--- config.mk ---
export PLATFORM = asap7
export DESIGN_NAME = bus_arbiter
export DESIGN_NICKNAME = d
export VERILOG_FILES = /design/src/rtl/bus_arbiter.sv
export SDC_FILE = /design/constraint.sdc
export NUM_CORES = 1
export LEC_CHECK = 0
export ABC_AREA = 1
export ABC_CLOCK_PERIOD_IN_PS = 790
export BUFFER_PORTS_ARGS = -buffer_cell BUFx2_ASAP7_75t_R
export CAP_MARGIN = 10
export CORE_ASPECT_RATIO = 0.75
export CORE_MARGIN = 1.2
export CORE_UTILIZATION = 56
export CORNER = WC
export DETAILED_ROUTE_END_ITERATION = 8
export GPL_TIMING_DRIVEN = 0
export PLACE_DENSITY = 0.88
export SKIP_LAST_GASP = 1
export SLEW_MARGIN = 20
export SYNTH_ARGS = -nofsm -noshare
export SYNTH_HDL_FRONTEND = slang
export SYNTH_SLANG_ARGS = --single-unit
--- constraint.sdc ---
# times in ps, capacitances in fF
create_clock -name clk -period 790 [get_ports clk]
set_input_delay 79 -clock clk [delete_from_list [all_inputs] [get_ports clk]]
set_output_delay 79 -clock clk [all_outputs]
set_load 2 [all_outputs]
--- src/rtl/bus_arbiter.sv ---
// Four-requester round-robin bus arbiter: IDLE -> ACCESS -> GRANT -> RELEASE.
// Latency: at least 4 cycles from the arbitration edge to the next arbitration; ACCESS stretches until bus_ready.
// Backpressure: bus_ready stalls ACCESS; non-winning requests stay pending. Optional ARB_TIMEOUT_EN bounds the wait.
module bus_arbiter #(
  parameter int TIMEOUT_CYC = 15
) (
  input  logic        clk,
  input  logic        reset,
  input  logic [3:0]  req,
  input  logic [3:0]  rw_in,
  input  logic [39:0] addr_in,
  input  logic [31:0] wdata_in,
  output logic [3:0]  grant,
  output logic [7:0]  rdata,
  output logic        bus_valid,
  output logic        bus_rw,
  output logic [9:0]  bus_addr,
  output logic [7:0]  bus_wdata,
  input  logic        bus_ready,
  input  logic [7:0]  bus_rdata,
  output logic        timeout_flag
);

  typedef enum logic [1:0] {IDLE, ACCESS, GRANT, RELEASE} state_t;

  state_t      state, state_nxt;
  logic [1:0]  last, last_nxt;
  logic [1:0]  win, win_nxt;
  logic [3:0]  grant_nxt;
  logic [7:0]  rdata_nxt;
  logic        bus_valid_nxt;
  logic        bus_rw_nxt;
  logic [9:0]  bus_addr_nxt;
  logic [7:0]  bus_wdata_nxt;
  logic [1:0]  pick;
  logic [1:0]  idx;
  logic        found;

`ifdef ARB_TIMEOUT_EN
  localparam int CW = (TIMEOUT_CYC < 2) ? 1 : $clog2(TIMEOUT_CYC);
  logic [CW-1:0] tcnt, tcnt_nxt;
  logic          timeout_nxt;
`endif

  // Round-robin pick: first active request starting just after the last winner.
  always_comb begin
    pick  = last;
    found = 1'b0;
    idx   = 2'd0;
    for (int k = 1; k <= 4; k++) begin
      idx = last + 2'(k);
      if (!found && req[idx]) begin
        pick  = idx;
        found = 1'b1;
      end
    end
  end

  // Next-state and next-output logic for the transaction FSM.
  always_comb begin
    state_nxt     = state;
    last_nxt      = last;
    win_nxt       = win;
    grant_nxt     = 4'b0000;
    rdata_nxt     = rdata;
    bus_valid_nxt = bus_valid;
    bus_rw_nxt    = bus_rw;
    bus_addr_nxt  = bus_addr;
    bus_wdata_nxt = bus_wdata;
`ifdef ARB_TIMEOUT_EN
    tcnt_nxt      = tcnt;
    timeout_nxt   = timeout_flag;
`endif
    case (state)
      IDLE: begin
        if (found) begin
          win_nxt       = pick;
          bus_rw_nxt    = rw_in[pick];
          bus_addr_nxt  = addr_in[pick*10 +: 10];
          bus_wdata_nxt = wdata_in[pick*8 +: 8];
          bus_valid_nxt = 1'b1;
          state_nxt     = ACCESS;
`ifdef ARB_TIMEOUT_EN
          tcnt_nxt      = '0;
`endif
        end
      end
      ACCESS: begin
        if (bus_ready) begin
          rdata_nxt     = bus_rdata;
          bus_valid_nxt = 1'b0;
          grant_nxt     = 4'b0001 << win;
          state_nxt     = GRANT;
        end
`ifdef ARB_TIMEOUT_EN
        else if (tcnt == CW'(TIMEOUT_CYC - 1)) begin
          rdata_nxt     = 8'hFF;
          bus_valid_nxt = 1'b0;
          grant_nxt     = 4'b0001 << win;
          timeout_nxt   = 1'b1;
          state_nxt     = GRANT;
        end else begin
          tcnt_nxt      = tcnt + 1'b1;
        end
`endif
      end
      GRANT: begin
        last_nxt  = win;
        state_nxt = RELEASE;
      end
      default: begin
        state_nxt = IDLE;
      end
    endcase
  end

  // State and registered outputs; reset aborts any in-flight access.
  always_ff @(posedge clk or posedge reset) begin
    if (reset) begin
      state     <= IDLE;
      last      <= 2'd3;
      win       <= 2'd0;
      grant     <= 4'b0000;
      rdata     <= 8'h00;
      bus_valid <= 1'b0;
      bus_rw    <= 1'b0;
      bus_addr  <= 10'h000;
      bus_wdata <= 8'h00;
    end else begin
      state     <= state_nxt;
      last      <= last_nxt;
      win       <= win_nxt;
      grant     <= grant_nxt;
      rdata     <= rdata_nxt;
      bus_valid <= bus_valid_nxt;
      bus_rw    <= bus_rw_nxt;
      bus_addr  <= bus_addr_nxt;
      bus_wdata <= bus_wdata_nxt;
    end
  end

`ifdef ARB_TIMEOUT_EN
  // ACCESS-cycle counter and sticky timeout indicator.
  always_ff @(posedge clk or posedge reset) begin
    if (reset) begin
      tcnt         <= '0;
      timeout_flag <= 1'b0;
    end else begin
      tcnt         <= tcnt_nxt;
      timeout_flag <= timeout_nxt;
    end
  end
`else
  assign timeout_flag = 1'b0;
`endif

endmodule

# Yosys cells after proc, flatten, opt, wreduce, memory -nomap -nowiden

Cells that the tools add are included.
W data, S select, Z words.

Input bits: 91
Logic and storage cells: 63
Flip-flop bits (word level): 38
Output and inout port bits: 33

Shift-type cells: 3
Reduce and logical (&&, ||, !) cells: 12
Multipliers: 1
Add/subtract/negate cells: 3
Order comparisons: 5
Equality and inequality tests: 4
Muxes and demuxes: 26

Operators by type and width:

| kind                  | count |
|---|---|
| $shiftx A40 B7 Y10    | 1 |
| $shiftx A32 B6 Y8     | 1 |
| $lt A2 B3 Y1 const B  | 5 |
| $mux W2               | 6 |
| $mux W1               | 11 |
| $bmux W1 S2           | 5 |
| $mux W4               | 2 |
| $pmux W2 S3           | 1 |
| $reduce_and A2 Y1     | 3 |
| $mul A2 B3 Y5 const B | 1 |
| $add A2 B2 Y2 const B | 2 |
| $ne A2 B2 Y1 const B  | 2 |
| $shl A1 B2 Y4 const A | 1 |
| $logic_and A1 B1 Y1   | 3 |
| $logic_not A1 Y1      | 3 |
| $reduce_and A3 Y1     | 1 |
| $add A2 B1 Y2 const B | 1 |
| $eq A2 B1 Y1 const B  | 1 |
| $eq A2 B2 Y1 const B  | 1 |
| $logic_not A2 Y1      | 1 |
| $pmux W1 S2           | 1 |
| $reduce_bool A2 Y1    | 1 |

# Depth between registers and ports, before layout

Word-level depth: 15
Depth in mapped cells: 12
Depth with buffers taken out: 12

# Worst setup path before layout

Ideal clock, no wire load.

Kind: reg2reg
Start point: reg last[0]
End point: reg bus_addr[3]
Data required time: 753.2 ps
Path slack: 271.8 ps
Cell stages (with the launch flop): 13
Clock period less this slack: 518.2 ps
Arrival: 481.3 ps
Library setup time: 36.8 ps
Cell sequence: DFFASRHQNx1 > BUFx12f > XOR2x2 > OAI21x1 > NAND2x2 > INVx1 > AOI21x1 > BUFx3 > BUFx3 > OAI21x1 > NAND2x1 > AOI21x1 > AOI21x1

Cells in the longest elaborated chain, start to end: 15
Elaborated cells between the ends (all ways): 28
Classes of those cells: 3 x add/sub; 1 x mul; 1 x shift; 16 x mux; 7 x reduce/logical

Ends and longest elaborated chain:

| what                          | line | RTL |
|---|---|---|
| start, declared               | 27   | `logic [1:0] last, last_nxt;` |
| start signal, assigned        | 131  | `last <= last_nxt;` |
| $add A2 B1 Y2                 | 51   | `idx = last + 2'(k);` |
| $bmux W1 S2                   | 52   | `if (!found && req[idx]) begin` |
| $mux W1 (not written as such) | 52   |  |
| $mux W1                       | 52   |  |
| $logic_not A1 Y1              | 52   |  |
| $logic_and A1 B1 Y1           | 52   |  |
| $mux W1                       | 52   |  |
| $logic_not A1 Y1              | 52   |  |
| $logic_and A1 B1 Y1           | 52   |  |
| $mux W1                       | 52   |  |
| $logic_not A1 Y1              | 52   |  |
| $logic_and A1 B1 Y1           | 52   |  |
| $mux W2                       | 52   |  |
| $mul A2 B3 Y5                 | 79   | `bus_addr_nxt = addr_in[pick*10 +: 10];` |
| $shiftx A40 B7 Y10            | 79   |  |
| end signal, assigned          | 137  | `bus_addr <= bus_addr_nxt;` |
| end, declared                 | 17   | `output logic [9:0] bus_addr,` |

Several ways; a longest one is shown, not always the timed one. The select of a mux whose other input is x is not followed.
A chain may end at the register's enable or synchronous reset.

# Final worst setup path

Start point: reg last[0]
End point: reg bus_addr[5]

The elaborated chain is that of the path after synthesis.

==> flow_summary.ini <==
[outcome]
run_status = complete, no violations

[flow_run]
cap_violations = 0

[worst_setup_path]
crit_required_ps = 840
path_max_fanout = 10
path_depth = 9
worst_path_max_delay_cell = DFFASRHQNx1
cp_num_buf_inv = 2
setup.worst_path.end_class = flop
r2r-end = bus_addr[5]
critPathMostFrequentCell = OAI21x1
crit_type = reg2reg
worstReg2RegStart = last[0]
cpLargestDelayFamily = compound AO/OA/AOI/OAI gates
reg2reg_depth = 9
startpoint_type = flop
path_cells = BUFx12f > XNOR2x1 > OAI21x1 > NAND2x2 > AOI211x1 > BUFx2 > OA21x2 > OAI21x1 > AOI21x1
rrSetupSlack_ps = 211
cp_data_arrival_time_ps = 629
slowest_delay_ps = 125

[route]
viasPerCell = 6.48
drt_iter0_markers = 45
drt_wl_total_um = 1090
vias = 3803
drc = 0
detail-route-antenna-nets = 0
wire_per_inst_um = 1.85
dr.pass1.iters = 3

[pwr]
vdd_drop_max_mv = 3.93
power_density_mw_per_mm2 = 8210
power_leakage_nw = 576

[clocking]
clock_tree.root_cell = BUFx2
cts_buffer_depth = 2
clkSinkCount = 38
post-cts-setup-buffers = 0
h-tree-depth = 2
cts_tree = built
insertion_delay_ps = 81
cts_made_buffers = 5
clkTransAtPathRegs_ps = 62

[sta]
setup_viol = 0
post-route-period-util_pct = 73.3
skew_ps = 8.36
holdWs_ps = 15.0
grt_setup_unrepaired = false
tightest_slew_ps = 196
timing.setup.tns_ps = 0
slew_headroom_pct = 38.8
fin_crit_ps = 579
fmax_mhz = 1730
hold_viol = 0
slew_viol_final = 0

[placed_design]
dpl-instance-area_um2 = 58.0
dp_hpwl_um = 906
dp_cells = 578
gp_congestion = 0.575
port_buffers = 122

[cells_and_area]
drive_gt1_share_pct = 42.4
nets = 621
multiInputGateArea_um2 = 26.2
finish.utilization_pct = 75.2
seq_area_um2 = 14.4
stdcell_area_um2 = 58.7
layoutNonFillerInstCount = 587
fillers = 455
diodes = 0
syn_to_final_growth_pct = 29.1

[min_path]
min_to = rdata[5]
hp-start = bus_rdata[5]
hold_depth = 2
hold_path.class = in2reg

[synthesis]
ys_seq_area_share_pct = 31.7
syn_inst = 361
yosys_most_used_dff = DFFASRHQNx1
synth_cell_type_count = 29
synthArstFlopShare_pct = 100
synth_area_um2 = 45.4
syn_avg_cell_area_um2 = 0.126
ys_warn_count = 1
ys_ff_latch = 38

[floorplan]
dieArea_um2 = 131
core_area_um2 = 78.0
row_count = 28
die_height_um = 10.2
io_pins = 124
start_util_pct = 58.3
die_x_um = 12.8

[global_routing]
gr-total-overflow = 0
first_global_vias = 3713
track_usage_pct = 10.3
grt_start_max_net_pins = 17
grt_pass1_wl_um = 1730
cells in the final DEF (no fill, tap or decap), types with 14 or more instances in the layout:
cell type / count
DFFASRHQNx1: 38
AOI21x1: 42
OAI21x1: 64
TIEHIx1: 38
AO21x1: 14
OA21x2: 34
AND2x2: 21
NOR2x1: 20
BUFx2: 140
NAND2x1: 31
INVx1: 45
worst max path at each step:
stage | start | endpoint | slack, ps
after floorplan | last[0] | bus_addr[3] | 272
after global placement | last[0] | bus_wdata[6] | 229
after detailed placement | last[0] | bus_wdata[0] | 221
after CTS | last[0] | bus_addr[5] | 214
after global routing | last[0] | bus_addr[5] | 183
final | last[0] | bus_addr[5] | 211
registers in the layout, summed over array words and instances (netlist names):
name,cells
bus_addr,10
bus_wdata,8
rdata,8
grant,4
last,2
state,2
win,2
bus_rw,1
bus_valid,1
cell families (layout without fill, tap and decap cells):
kind of cell / after synthesis / in the layout / share of synthesized area, %
xor gates and xnor gates: 2 / 2 / 0.738
and+or+nand+nor: 88 / 88 / 18.2
DFF: 38 / 38 / 31.7
AOI/OAI and AO/OA: 157 / 157 / 38.6
other: 2 / 39 / 0.192
buffers and inverters: 74 / 207 / 10.5
cell type report:
class	instances	area share, %
tap	56	2.78
clock buffer	5	0.621
timing repair buffer	125	15.9
tie	39	2.91
inverter	48	3.65
clock inverter	3	0.422
buffer	26	4.52
multi-input combinational	247	44.6
sequential	38	24.6
synth_stat cells (2+ instances only):
cell,instances,area share [%]
NAND3x1,2,0.71
NAND2x1,31,6.0
INVx2,2,0.26
AND2x2,21,4.0
BUFx12f,2,1.2
AND2x4,2,0.64
BUFx3,7,1.3
BUFx6f,2,0.64
AOI21x1,42,11
INVx1,46,4.4
AND3x1,5,0.96
OAI21x1,64,16
BUFx4f,2,0.51
AO21x1,14,2.7
OA21x2,34,7.6
NOR2x1,20,3.8
NOR2x2,2,0.64
AOI211x1,2,0.77
BUFx2,12,1.9
NAND2x2,2,0.64
DFFASRHQNx1,38,32
OR3x1,2,0.38
stage by stage:
stage	power, mW	setup WS (ps)
2_1_floorplan	0.400	272
3_3_place_gp	0.453	229
3_5_place_dp	0.460	221
4_1_cts	0.482	214
5_1_grt	0.503	183
6_report	0.482	211
worst register-to-register path: stages, from the launching register on:
cell,delay [ps]
DFFASRHQNx1,125
BUFx12f,45
XNOR2x1,47
OAI21x1,35
NAND2x2,30
AOI211x1,100
BUFx2,84
OA21x2,46
OAI21x1,16
AOI21x1,21
report_power, final:
group	internal (mW)	leakage [nW]	switching, mW
combinational	0.155	477	0.212
clock	0.00671	8.60	0.0161
sequential	0.0765	91.3	0.0153
total	0.238	576	0.243
repair_timing:
item,in CTS,in global routing
endpoints found under the setup margin,0,0
hold buffers,0,1
hold endpoints to repair,0,6
resized for setup,0,0
routing by layer:
metal | global-route usage (%) | share of wire, % | routed length (µm) | vias to the layer above
M5 | 3.99 | 6.8 | 74 | 0
M7 | 0 | 0 | 0 | -
M3 | 20.5 | 47 | 508 | 279
M2 | 22.6 | 36 | 391 | 1974
M6 | 0 | 0 | 0 | 0
M1 | - | - | - | 1472
M4 | 2.93 | 10 | 112 | 78
Power figures use the tool's default switching activity.
